File: config.mk
export PLATFORM = ihp-sg13g2
export DESIGN_NAME = armleocpu_regfile_mp_flat
export DESIGN_NICKNAME = d
export VERILOG_FILES = /design/src/rtl/armleocpu_regfile_mp_if.sv /design/src/rtl/armleocpu_regfile_mp.sv /design/src/flat_wrapper.sv
export SDC_FILE = /design/constraint.sdc
export NUM_CORES = 2
export LEC_CHECK = 0
export BUFFER_PORTS_ARGS = -buffer_cell sg13g2_buf_4
export CORE_MARGIN = 18
export CORE_UTILIZATION = 25
export CTS_CLUSTER_DIAMETER = 150
export DETAILED_ROUTE_END_ITERATION = 6
export PLACE_DENSITY = 0.42
export SLEW_MARGIN = 20
export SYNTH_ARGS = -nofsm -noshare
export SYNTH_HDL_FRONTEND = slang
export SYNTH_SLANG_ARGS = --single-unit
File: constraint.sdc
create_clock -name clk -period 2.2 [get_ports clk]
set_input_delay 0.22 -clock clk [delete_from_list [all_inputs] [get_ports clk]]
set_output_delay 0.22 -clock clk [all_outputs]
set_load 0.02 [all_outputs]
File: src/rtl/armleocpu_regfile_mp_if.sv
// rtl/armleocpu_regfile_mp_if.sv - pipeline-side bus of the multi-port register file
//
// Purpose: bundles the status, clear, read and write signals of
//          armleocpu_regfile_mp so the core and the file share one port.
// Signals:
//   ready      file initialised, reads and writes are honoured
//   clear_req  one-cycle pulse in READY restarts the clear sequence
//   rs_addr    READ_PORTS packed read addresses, port i at [i*ADDR_W +: ADDR_W]
//   rs_rdata   READ_PORTS packed read data,      port i at [i*XLEN +: XLEN]
//   rd0_*      write port 0 (enable, address, data)
//   rd1_*      write port 1 (enable, address, data), wins over port 0
// Modports: master = pipeline, slave = register file.

interface armleocpu_regfile_mp_if #(
   parameter int XLEN       = 32,
   parameter int ADDR_W     = 5,
   parameter int READ_PORTS = 2
);
   logic                         ready;
   logic                         clear_req;
   logic [READ_PORTS*ADDR_W-1:0] rs_addr;
   logic [READ_PORTS*XLEN-1:0]   rs_rdata;
   logic                         rd0_write;
   logic [ADDR_W-1:0]            rd0_addr;
   logic [XLEN-1:0]              rd0_wdata;
   logic                         rd1_write;
   logic [ADDR_W-1:0]            rd1_addr;
   logic [XLEN-1:0]              rd1_wdata;

   modport master (
      input  ready, rs_rdata,
      output clear_req, rs_addr,
      output rd0_write, rd0_addr, rd0_wdata,
      output rd1_write, rd1_addr, rd1_wdata
   );

   modport slave (
      output ready, rs_rdata,
      input  clear_req, rs_addr,
      input  rd0_write, rd0_addr, rd0_wdata,
      input  rd1_write, rd1_addr, rd1_wdata
   );
endinterface

File: src/rtl/armleocpu_regfile_mp.sv
// rtl/armleocpu_regfile_mp.sv - READ_PORTS-read / 2-write integer register file with clear sequencer
//
// Purpose: integer register file for the ArmleoCPU core. Reads are
//          combinational; both write ports update on the rising clock edge.
//          After reset, or on clear_req, a sequencer zeroes one entry per
//          cycle; ready stays low until every entry has been cleared.
// Ports:
//   clk   clock, all state changes on the rising edge
//   rst   asynchronous active-high reset (forces CLEAR, clr_idx = 0)
//   bus   armleocpu_regfile_mp_if.slave (ready, clear_req, rs_*, rd0_*, rd1_*)
// Parameters: XLEN, ADDR_W (DEPTH = 2**ADDR_W), READ_PORTS (1..4), ZERO_REG.
// Configuration: define ARMLEOCPU_REGFILE_BYPASS_EN to forward same-cycle
//                write data to matching reads (port 1 over port 0).

module armleocpu_regfile_mp #(
   parameter int XLEN       = 32,
   parameter int ADDR_W     = 5,
   parameter int READ_PORTS = 2,
   parameter int ZERO_REG   = 1
) (
   input logic                    clk,
   input logic                    rst,
   armleocpu_regfile_mp_if.slave  bus
);

   localparam int                DEPTH = 2 ** ADDR_W;
   localparam logic [ADDR_W-1:0] LAST  = ADDR_W'(DEPTH - 1);
   localparam logic [ADDR_W-1:0] ONE   = ADDR_W'(1);

   if (READ_PORTS < 1 || READ_PORTS > 4) begin : g_bad_read_ports
      $error("armleocpu_regfile_mp: READ_PORTS must be in 1..4");
   end

   typedef enum logic {
      CLEAR = 1'b0,
      READY = 1'b1
   } state_t;

   state_t            state, state_n;
   logic [ADDR_W-1:0] clr_idx, clr_idx_n;
   logic [XLEN-1:0]   mem [DEPTH];

   logic              wr0_en, wr1_en;
   logic [ADDR_W-1:0] rd_a;
   logic [XLEN-1:0]   rd_v;
   logic [READ_PORTS*XLEN-1:0] rdata_all;

   // A write is effective only in READY, not in the cycle a clear is
   // requested, and never to the hard-wired zero entry.
   always_comb begin
      wr0_en = (state == READY) && !bus.clear_req && bus.rd0_write &&
               !((ZERO_REG != 0) && (bus.rd0_addr == '0));
      wr1_en = (state == READY) && !bus.clear_req && bus.rd1_write &&
               !((ZERO_REG != 0) && (bus.rd1_addr == '0));
   end

   always_ff @(posedge clk or posedge rst) begin
      if (rst) begin
         state   <= CLEAR;
         clr_idx <= '0;
      end else begin
         state   <= state_n;
         clr_idx <= clr_idx_n;
      end
   end

   always_comb begin
      state_n   = state;
      clr_idx_n = clr_idx;
      case (state)
         CLEAR: begin
            // Counter wraps back to 0 on the last entry, so READY starts at 0.
            clr_idx_n = clr_idx + ONE;
            if (clr_idx == LAST)
               state_n = READY;
         end
         READY: begin
            if (bus.clear_req) begin
               state_n   = CLEAR;
               clr_idx_n = '0;
            end
         end
         default: begin
            state_n   = CLEAR;
            clr_idx_n = '0;
         end
      endcase
   end

   // Storage has no reset; the sequencer zeroes it. Port 1 is assigned last
   // so it wins a same-address collision.
   always_ff @(posedge clk) begin
      if (state == CLEAR) begin
         mem[clr_idx] <= '0;
      end else begin
         if (wr0_en)
            mem[bus.rd0_addr] <= bus.rd0_wdata;
         if (wr1_en)
            mem[bus.rd1_addr] <= bus.rd1_wdata;
      end
   end

   always_comb begin
      rdata_all = '0;
      rd_a      = '0;
      rd_v      = '0;
      for (int p = 0; p < READ_PORTS; p++) begin
         rd_a = bus.rs_addr[p*ADDR_W +: ADDR_W];
         rd_v = mem[rd_a];
`ifdef ARMLEOCPU_REGFILE_BYPASS_EN
         // wr*_en already excludes CLEAR, clear_req and the zero entry.
         if (wr1_en && (bus.rd1_addr == rd_a))
            rd_v = bus.rd1_wdata;
         else if (wr0_en && (bus.rd0_addr == rd_a))
            rd_v = bus.rd0_wdata;
`endif
         if (state != READY)
            rd_v = '0;
         if ((ZERO_REG != 0) && (rd_a == '0))
            rd_v = '0;
         rdata_all[p*XLEN +: XLEN] = rd_v;
      end
   end

   assign bus.rs_rdata = rdata_all;
   assign bus.ready    = (state == READY);

endmodule
File: src/flat_wrapper.sv
// flat-port wrapper written by rule: the top's interface ports become plain ports
module armleocpu_regfile_mp_flat 
#(
   parameter int XLEN       = 32,
   parameter int ADDR_W     = 5,
   parameter int READ_PORTS = 2,
   parameter int ZERO_REG   = 1
)
  (clk, rst, bus_ready, bus_rs_rdata, bus_clear_req, bus_rs_addr, bus_rd0_write, bus_rd0_addr, bus_rd0_wdata, bus_rd1_write, bus_rd1_addr, bus_rd1_wdata);
  armleocpu_regfile_mp_if #(.XLEN(XLEN), .ADDR_W(ADDR_W), .READ_PORTS(READ_PORTS)) bus_i ();
  input logic clk;
  input logic rst;
  output wire logic [$bits(bus_i.ready)-1:0] bus_ready;
  output wire logic [$bits(bus_i.rs_rdata)-1:0] bus_rs_rdata;
  input wire logic [$bits(bus_i.clear_req)-1:0] bus_clear_req;
  input wire logic [$bits(bus_i.rs_addr)-1:0] bus_rs_addr;
  input wire logic [$bits(bus_i.rd0_write)-1:0] bus_rd0_write;
  input wire logic [$bits(bus_i.rd0_addr)-1:0] bus_rd0_addr;
  input wire logic [$bits(bus_i.rd0_wdata)-1:0] bus_rd0_wdata;
  input wire logic [$bits(bus_i.rd1_write)-1:0] bus_rd1_write;
  input wire logic [$bits(bus_i.rd1_addr)-1:0] bus_rd1_addr;
  input wire logic [$bits(bus_i.rd1_wdata)-1:0] bus_rd1_wdata;
  assign bus_ready = bus_i.ready;
  assign bus_rs_rdata = bus_i.rs_rdata;
  assign bus_i.clear_req = bus_clear_req;
  assign bus_i.rs_addr = bus_rs_addr;
  assign bus_i.rd0_write = bus_rd0_write;
  assign bus_i.rd0_addr = bus_rd0_addr;
  assign bus_i.rd0_wdata = bus_rd0_wdata;
  assign bus_i.rd1_write = bus_rd1_write;
  assign bus_i.rd1_addr = bus_rd1_addr;
  assign bus_i.rd1_wdata = bus_rd1_wdata;
  armleocpu_regfile_mp #(.XLEN(XLEN), .ADDR_W(ADDR_W), .READ_PORTS(READ_PORTS), .ZERO_REG(ZERO_REG)) u_core (.clk(clk), .rst(rst), .bus(bus_i));
endmodule
File: ihp-sg13g2_excerpts/config.mk
# From ihp-sg13g2/config.mk (excerpt)
# The design's config.mk overrides what is set with ?=.
export DONT_USE_CELLS += \
sg13g2_lgcp_1 \
sg13g2_sighold \
sg13g2_slgcp_1 \
sg13g2_dfrbp_2
export MIN_ROUTING_LAYER    ?= Metal2
export MAX_ROUTING_LAYER    ?= Metal5
File: ihp-sg13g2_excerpts/tech.lef
# From ihp-sg13g2/lef/sg13g2_tech.lef (excerpt)
LAYER Metal2
  TYPE ROUTING ;
  DIRECTION VERTICAL ;
  PITCH 0.48 ;
  WIDTH 0.20 ;
END Metal2
LAYER Metal3
  TYPE ROUTING ;
  DIRECTION HORIZONTAL ;
  PITCH 0.42 ;
  WIDTH 0.20 ;
END Metal3
LAYER Metal4
  TYPE ROUTING ;
  DIRECTION VERTICAL ;
  PITCH 0.48 ;
  WIDTH 0.20 ;
END Metal4
LAYER Metal5
  TYPE ROUTING ;
  DIRECTION HORIZONTAL ;
  PITCH 0.42 ;
  WIDTH 0.20 ;
END Metal5
# From ihp-sg13g2/lef/sg13g2_stdcell.lef (excerpt)
SITE CoreSite
  CLASS CORE ;
  SIZE 0.48 BY 3.78 ;
END CoreSite
File: ihp-sg13g2_excerpts/setRC.tcl
# From ihp-sg13g2/setRC.tcl (excerpt)
# Resistance in kohm and capacitance in pF, per um of wire. Final timing uses extracted values instead.
set_layer_rc -layer Metal2 -resistance 2.53519E-03 -capacitance 1.69121E-04
set_layer_rc -layer Metal3 -resistance 1.54329E-03 -capacitance 1.82832E-04
set_layer_rc -layer Metal4 -resistance 6.31424E-04 -capacitance 1.66454E-04
set_layer_rc -layer Metal5 -resistance 6.84051E-04 -capacitance 8.57431E-05
set_wire_rc -signal -resistance 2.07259E-03 -capacitance 1.73072E-04
set_wire_rc -clock -resistance 2.48603E-03 -capacitance 1.44812E-04
File: ihp-sg13g2_excerpts/cells.lib
/* Excerpt of the cell library that the flow read, with its values unchanged. It holds, for a
   selection of cell families, the type with the most instances after synthesis. It also covers part
   of the worst setup path after layout. Delay tables are given for some arcs of that path. The
   other tables are samples, cut to their first index points. Other cells, attributes and tables are
   omitted. */
/* ihp-sg13g2/lib/sg13g2_stdcell_typ_1p20V_25C.lib */
library (sg13g2_stdcell_typ_1p20V_25C) {
  delay_model : table_lookup;
  capacitive_load_unit (1,pf);
  leakage_power_unit : "1pW";
  time_unit : "1ns";
  voltage_unit : "1V";
  input_threshold_pct_fall : 50;
  input_threshold_pct_rise : 50;
  nom_temperature : 25;
  nom_voltage : 1.2;
  output_threshold_pct_fall : 50;
  output_threshold_pct_rise : 50;
  slew_lower_threshold_pct_fall : 20;
  slew_lower_threshold_pct_rise : 20;
  slew_upper_threshold_pct_fall : 80;
  slew_upper_threshold_pct_rise : 80;
  operating_conditions (sg13g2_stdcell_typ_1p20V_25C) {
    process : 1;
    temperature : 25;
    voltage : 1.2;
  }
  lu_table_template (TIMING_DELAY_7x7ds1) {
    variable_1 : input_net_transition;
    variable_2 : total_output_net_capacitance;
  }
  power_lut_template (passive_POWER_7x1ds1) {
    variable_1 : input_transition_time;
  }
  cell (sg13g2_a22oi_1) {
    area : 10.8486;
    cell_leakage_power : 138.865;
    pin (Y) {
      direction : "output";
      function : "!((A1*A2)+(B1*B2))";
      max_capacitance : 0.3;
    }
    pin (A1) {
      direction : "input";
      capacitance : 0.00310361;
    }
    pin (A2) {
      direction : "input";
      capacitance : 0.00309569;
    }
    pin (B1) {
      direction : "input";
      capacitance : 0.00303787;
    }
    pin (B2) {
      direction : "input";
      capacitance : 0.00301539;
    }
  }
  cell (sg13g2_and2_1) {
    area : 9.072;
    pin (X) {
      direction : "output";
      function : "(A*B)";
      max_capacitance : 0.3;
      timing () {
        related_pin : "B";
        timing_sense : positive_unate;
        timing_type : combinational;
        cell_rise (TIMING_DELAY_7x7ds1) {
          index_1 ("0.0186, 0.0966, 0.174, 0.3294, 0.6408, 1.263, 2.5074");
          index_2 ("0.001, 0.0234, 0.039, 0.0648, 0.108, 0.18, 0.3");
          values ( \
            "0.0708644, 0.139707, 0.183297, 0.254913, 0.374553, 0.573992, 0.906072", \
            "0.101782, 0.171414, 0.21506, 0.286705, 0.406499, 0.60576, 0.938076", \
            "0.12286, 0.19369, 0.237393, 0.309169, 0.428788, 0.628273, 0.960245", \
            "0.153264, 0.226618, 0.270243, 0.341977, 0.461873, 0.661303, 0.993491", \
            "0.194895, 0.275986, 0.319144, 0.390797, 0.510158, 0.709518, 1.04161", \
            "0.249501, 0.343695, 0.388548, 0.460117, 0.57928, 0.778562, 1.11102", \
            "0.321032, 0.436225, 0.485923, 0.559083, 0.679413, 0.879465, 1.2122" \
          );
        }
      }
    }
    pin (A) {
      direction : "input";
      capacitance : 0.00254256;
    }
    pin (B) {
      direction : "input";
      capacitance : 0.00253612;
    }
  }
  cell (sg13g2_dfrbpq_1) {
    area : 48.9888;
    cell_leakage_power : 510.516;
    pin (Q) {
      direction : "output";
      function : "IQ";
      max_capacitance : 0.3;
    }
    pin (CLK) {
      direction : "input";
      capacitance : 0.00276968;
      internal_power () {
        rise_power (passive_POWER_7x1ds1) {
          index_1 ("0.0186, 0.0966");
          values ( \
            "0.0110468, 0.0106605" \
          );
        }
      }
    }
    pin (D) {
      direction : "input";
      capacitance : 0.00141962;
    }
    pin (RESET_B) {
      direction : "input";
      capacitance : 0.00508666;
    }
    ff (IQ,IQN) {
      clear : "RESET_B'";
      clocked_on : "CLK";
      next_state : "D";
    }
  }
  cell (sg13g2_mux2_1) {
    area : 18.144;
    cell_leakage_power : 246.339;
    pin (X) {
      direction : "output";
      function : "(!S*A0)+(S*A1)";
      max_capacitance : 0.3;
    }
    pin (A0) {
      direction : "input";
      capacitance : 0.00278055;
    }
    pin (A1) {
      direction : "input";
      capacitance : 0.00288461;
    }
    pin (S) {
      direction : "input";
      capacitance : 0.00505031;
    }
  }
  cell (sg13g2_nand2_1) {
    area : 7.2576;
    cell_leakage_power : 81.2456;
    pin (Y) {
      direction : "output";
      function : "!(A*B)";
      max_capacitance : 0.3;
    }
    pin (A) {
      direction : "input";
      capacitance : 0.00288593;
    }
    pin (B) {
      direction : "input";
      capacitance : 0.00297812;
    }
  }
  cell (sg13g2_nor2_1) {
    area : 7.2576;
    pin (Y) {
      direction : "output";
      function : "!(A+B)";
      max_capacitance : 0.3;
      timing () {
        related_pin : "A";
        timing_sense : negative_unate;
        timing_type : combinational;
        cell_rise (TIMING_DELAY_7x7ds1) {
          index_1 ("0.0186, 0.0966, 0.174, 0.3294, 0.6408, 1.263, 2.5074");
          index_2 ("0.001, 0.0234, 0.039, 0.0648, 0.108, 0.18, 0.3");
          values ( \
            "0.0419479, 0.172917, 0.262696, 0.410879, 0.65908, 1.07259, 1.76256", \
            "0.0656106, 0.20404, 0.294121, 0.442904, 0.691418, 1.10509, 1.79543", \
            "0.078468, 0.231196, 0.322426, 0.471306, 0.720053, 1.13415, 1.82326", \
            "0.0942048, 0.278964, 0.376611, 0.528871, 0.778382, 1.19248, 1.88214", \
            "0.113173, 0.354733, 0.468592, 0.635964, 0.89528, 1.31255, 2.0027", \
            "0.138483, 0.462657, 0.607311, 0.806095, 1.09842, 1.54006, 2.23976", \
            "0.171975, 0.607649, 0.801928, 1.06065, 1.41535, 1.92632, 2.68189" \
          );
        }
      }
    }
    pin (A) {
      direction : "input";
      capacitance : 0.00304068;
    }
    pin (B) {
      direction : "input";
      capacitance : 0.00291906;
    }
  }
  cell (sg13g2_o21ai_1) {
    area : 9.072;
    cell_leakage_power : 126.64;
    pin (Y) {
      direction : "output";
      function : "!((A1+A2)*B1)";
      max_capacitance : 0.3;
    }
    pin (A1) {
      direction : "input";
      capacitance : 0.00337155;
    }
    pin (A2) {
      direction : "input";
      capacitance : 0.0033406;
    }
    pin (B1) {
      direction : "input";
      capacitance : 0.00320963;
    }
  }
}
# After elaboration in Yosys (flattened, before gate mapping)
# Memories as Yosys holds them, arrays and structs flattened.
# Cells that the tools add are included.
op_classes:
  n_addsub: 1
  n_eq_ne: 2
  n_mux: 19
  bitwise: 1
  reduce_logical: 13
ops:
  columns: ["op", "n"]
  rows:
  - ["32-bit 2-to-1 mux", 5]
  - ["32-bit OR reduction", 1]
  - ["5-bit logical NOT", 4]
  - ["1-bit 2-to-1 mux", 10]
  - ["5-bit 2-to-1 mux", 2]
  - ["5-bit one-hot mux with 2 select lines", 1]
  - ["5-bit by 1-bit adder with 5-bit output (second input constant)", 1]
  - ["5-bit == test (second input constant)", 1]
  - ["1-bit logical AND", 5]
  - ["1-bit logical NOT", 3]
  - ["2-bit != test (second input constant)", 1]
  - ["1-bit one-hot mux with 2 select lines", 1]
  - ["1-bit inverter", 1]
totals:
  regBits: 6
  ramBits: 1024
  word_cells: 39
  n_memories: 1
memory_table:
  columns: ["name", "words", "word_bits", "rd", "rd_ports_with_merged_regs", "write_ports", "line", "text"]
  rows:
  - ["u_core.mem", 32, 32, 2, 0, 2, "armleocpu_regfile_mp.sv:41", "logic [XLEN-1:0] mem [DEPTH];"]

# Logic depth before layout (Yosys ltp)
logic_depth:
  depth_word: 9
  mapped_depth: 12
  ltp_nobuf: 5

# Worst setup path before layout
# No wires, ideal clock.
synth_timing:
  path_kind: "register -> register"
  startpoint: "register u_core.state (netlist: u_core.bus.ready)"
  endpoint: "memory u_core.mem[20][17]"
  t_arrival_ps: 1505
  required_ps: 2078
  setup_slack_ps: 572
  path_stages_with_launch: 12
  synth_period_minus_slack_ps: 1628
  cell_sequence: "dfrbpq_1 -> buf_8 -> nand3b_1 -> buf_4 -> buf_8 -> or4_1 -> buf_4 -> a221oi_1 -> buf_8 -> buf_16 -> mux2_1 -> mux2_1"
synth_lines:
  columns: ["element", "line", "text"]
  rows:
  - ["start: declaration", "armleocpu_regfile_mp.sv:39", "state_t state, state_n;"]
  - ["start signal: assignment", "armleocpu_regfile_mp.sv:62", "state <= state_n;"]
  - ["end: declaration", "armleocpu_regfile_mp.sv:41", null]

# Worst setup path in the final report
layout_timing:
  startpoint: "input bus_rs_addr[7]"
  endpoint: "output bus_rs_rdata[33]"
layout_via:
  elab_chain_cells: 3
  elab_cells_between_ends: 4
  cone_classes: "mux: 2; reduce/logical: 1; memory: 1"
layout_rtl:
  columns: ["element", "line", "text"]
  rows:
  - ["start: declaration", "flat_wrapper.sv:16", "input wire logic [$bits(bus_i.rs_addr)-1:0] bus_rs_addr;"]
  - ["memory read 32 x 32 bit", null, null]
  - ["32-bit 2-to-1 mux", "armleocpu_regfile_mp.sv:117", "if (state != READY)"]
  - ["32-bit 2-to-1 mux *", "armleocpu_regfile_mp.sv:119", "if ((ZERO_REG != 0) && (rd_a == '0))"]
  - ["end: declaration", "flat_wrapper.sv:14", "output wire logic [$bits(bus_i.rs_rdata)-1:0] bus_rs_rdata;"]
# Mark *: on every way between the ends. The rest lies on a longest branch, timed or not.

# The excerpt's cells in the synthesized netlist
synth_cell_usage:
  columns: ["lib_cell", "n", "total_area_um2"]
  rows:
  - ["mux2_1", 1385, 25129.4]
  - ["dfrbpq_1", 1030, 50458.5]
  - ["nand2_1", 416, 3019.2]
  - ["o21ai_1", 410, 3719.5]
  - ["a22oi_1", 360, 3905.5]
  - ["and2_1", 78, 707.6]
  - ["nor2_1", 23, 166.9]
  - ["other types (28)", 2739, 43142.8]
  - ["total", 6441, 130249.4]

# Worst setup path after layout, arc by arc
# With extracted wires. A load is pins plus wire; the timer also models wire resistance, so a delay can differ from the table's value at that load.
layout_path_start:
  path_kind: "input -> output"
  input_arrival_ns: 0.2200
layout_path_arcs:
  columns: ["lib_cell", "pins", "edges", "wire_delay_in_ns", "input_transition_ns", "load_cap_pF", "cell_delay_ns", "t_out_ns"]
  rows:
  - ["buf_4", "A->X", "fall->fall", 0.0001, 0.0001, 0.0891, 0.1085, 0.3286]
  - ["nor2_1", "A->Y", "fall->rise", 0.0088, 0.0860, 0.0191, 0.1735, 0.5108]
  - ["and2_1", "B->X", "rise->rise", 0.0004, 0.1758, 0.0169, 0.1735, 0.6847]
  - ["buf_8", "A->X", "rise->rise", 0.0001, 0.0809, 0.1737, 0.1470, 0.8318]
  - ["buf_2", "A->X", "rise->rise", 0.0072, 0.1015, 0.0794, 0.2106, 1.0496]
  - ["a221oi_1", "B2->Y", "rise->fall", 0.0022, 0.1670, 0.0048, 0.1180, 1.1699]
  - ["a221oi_1", "B1->Y", "fall->rise", 0.0000, 0.0850, 0.0483, 0.5400, 1.7099]
  - ["buf_2", "A->X", "rise->rise", 0.0026, 0.6470, 0.0317, 0.2591, 1.9717]
  - ["buf_8", "A->X", "rise->rise", 0.0016, 0.0898, 0.0236, 0.0993, 2.0725]
layout_capture:
  t_arrival_ns: 2.0729
  required_ns: 1.9800
  setup_slack_ns: -0.0929

==> reports/metrics.yaml <==
route:
  remaining_drc_errors: 0
  wirelength_mm: 500.5
  drtIter0Drc: 4797
  via_count: 59410
  drt_first_pass_iters: 7
  via_per_inst: 7.162
  drt-wirelength-per-cell_um: 60.33
  postRouteAntennaNets: 0
timing:
  hold_viol_final: 0
  rsz0062_at_grt: "yes"
  worstMarginPinSlew_ns: 0.6960
  drv_fanout: 2
  post-route-min-period_ns: 2.293
  setup_ws_ns: -0.09288
  setup_viol: 2
  timing.final.crit_share_pct: 104.2
  slew-limit-headroom_pct: 72.24
  finalClockSkew_ns: 0.01217
  fmax_ghz: 0.4361
  drv_slew: 0
layout:
  fin_nets: 8381
  final_common_cell: "mux2_1"
  multi_input_area_um2: 65130
  area_delta_synth_final_pct: 16.40
  final_cell_mix: "mux2_1 (1385), tiehi (1024), dfrbpq_1 (987), buf_1 (685), mux4_1 (413)"
  drive_above_1_share_pct: 14.23
  seq_area_um2: 50540
  n_fill_cell: 34010
  fin_util_pct: 29.26
critical_path:
  ff2ff_setup_slack_ns: 0.12
  crit_type: "in -> out"
  required_ns: 1.98
  start_kind: "input port"
  cp-startpoint: "bus_rs_addr[7]"
  worstRegToRegCells: 9
  r2r_end: "u_core.mem[28][13]$_DFFE_PP_"
  reg2reg_from: "u_core.bus.ready$_DFF_PP0_"
  arrival_ns: 2.07
  crit_fanout: 8
  crit_path_end_kind: "primary output"
clocking:
  tritoncts: "built"
  path_clk_slew_ns: 0.02
  clk_path_buf_depth: 4
  clock_latency_ns: 0.46
  cts_buffers: 178
  root_buffer: "buf_16"
  htree_levels: 5
  cts.sinks: 1030
placement:
  preCtsSetupSlack_ns: -0.3096
  dpl.hpwl_mm: 397.9
  gp_congestion: 0.5119
  port_buffers: 153
outcome:
  violations: "max-fanout violations, negative setup slack"
  status: "finished, violations left"
hold_path:
  holdPathStages: 5
  hold_class: "in -> reg"
  hold_end: "u_core.mem[13][13]$_DFFE_PP_"
  min_from: "bus_rd0_wdata[13]"
pwr:
  powerDensity_nw_per_um2: 418.8
  ir_drop_mv: 13.23
  p_leak_uw: 23.85
die:
  rows: 190
  dieHeight_um: 757.8
  start_util_pct: 25.14
  coreArea_um2: 518100
  tapCellCount: 0
  pin_count: 154
  dieArea_um2: 574300
  die_w_um: 757.8
global_route:
  antenna_found_initial: 20
  grt_overflow_total: 0
  grt_use_total_pct: 10.82
  grt_max_degree: 17
  grt_pass1_wl_mm: 650.8
  grt_pass1_vias: 59270
synth:
  synth_area_leaders: "dfrbpq_1 (39%), mux2_1 (19%), mux4_1 (12%)"
  syn_avg_cell_area_um2: 20.22
  ys_warn_count: 1
  synth_cells: 6441
  yosys.area.top_type_share_pct: 38.74
  synth_largest_area_cell: "dfrbpq_1"
  yosysSeqAreaShare_pct: 38.74
  synth_cell_types: 35
  synth-seq-cells: 1030
  synth_flop_cell: "dfrbpq_1"
  synth.cell_area_um2: 130300
flow_run:
  maxCapViolCount: 0
## cells by family (layout without fill, tap and decap cells)
group	count (synthesis)	after routing	synth area share [%]
compound gates	1415	1415	11.91
flops	1030	1030	38.74
mux	1858	1858	32.29
simple gates	859	859	5.639
other cells	1	1026	0.005572
buf+inv	1278	2107	11.42
## worst max-delay path by stage
| stage | to | slack [ns] | cells past startpoint |
|---|---|---|---|
| after global placement | bus_rs_rdata[41] | -0.29 | 9 |
| after global routing | bus_rs_rdata[34] | -0.24 | 5 |
| after CTS | bus_rs_rdata[34] | -0.17 | 5 |
| after detailed placement | bus_rs_rdata[41] | -0.31 | 9 |
| final | bus_rs_rdata[33] | -0.09 | 9 |
| after floorplan | u_core.mem[20][17]$_DFFE_PP_ | 0.57 | 11 |
## what timing repair did
action,4_1_cts,5_1_grt
hold endpoints to repair,290,0
hold buffers,61,0
setup buffers,13,19
setup endpoints to repair,61,152
pin swaps,13,24
gates resized for setup,74,106
## state kept, by name, indices dropped and copies added (netlist names)
signal and cells:
u_core.clr_idx 5, u_core.mem 1024, u_core.bus.ready 1
## worst max-delay path: stages
cell      delay, ns
buf_4          0.11
nor2_1         0.17
and2_1         0.17
buf_8          0.15
buf_2          0.21
a221oi_1       0.12
a221oi_1       0.54
buf_2          0.26
buf_8          0.10
## where the power goes
part	internal [uW]	switching [uW]	total [uW]
logic	6460	7600	14100
clock network	11900	6780	18700
registers	29000	1780	30800
total	47300	16200	63500
## cell type report
cell class              count  share of cell area [%]
flip-flops and latches   1030                   33.33
tie cells                1024                   4.902
multi-input cells        4132                   42.96
clock buffers             179                   5.355
inverters                 329                   1.182
clock inverters             2                0.007180
diodes                      2                0.007180
repair buffers           1597                   12.26
## cell usage after synthesis (165+ instances only)
master,instances
inv_1,328
a21oi_1,182
buf_8,165
dfrbpq_1,1030
mux4_1,413
nand2_1,416
o21ai_1,410
buf_2,306
a221oi_1,190
a22oi_1,360
buf_4,174
a21o_1,270
buf_1,260
mux2_1,1385
## layer usage
| metal | vias up | global-route usage (%) | routed length (um) |
|---|---|---|---|
| Metal2 | 29460 | 23.75 | 232100 |
| Metal4 | 92 | 0.4536 | 22130 |
| Metal5 | - | 0.1021 | 1896 |
| Metal3 | 2220 | 19.35 | 244400 |
| Metal1 | 27640 | - | - |
## through the flow
stage	instance area [um^2]	hold WS, ns	total power, uW	TNS [ns]	cells
5_1_grt	151600	0.01178	65280	-1.431	8293
4_1_cts	150900	0.002561	63130	-0.4243	8276
6_report	151600	0.1628	63500	-0.1357	8295
3_3_place_gp	141300	0.2743	44380	-1.676	8021
2_1_floorplan	137700	0.2643	39250	0	7464
3_5_place_dp	141300	0.2790	44480	-1.413	8021
(Power assumes the default switching activity.)
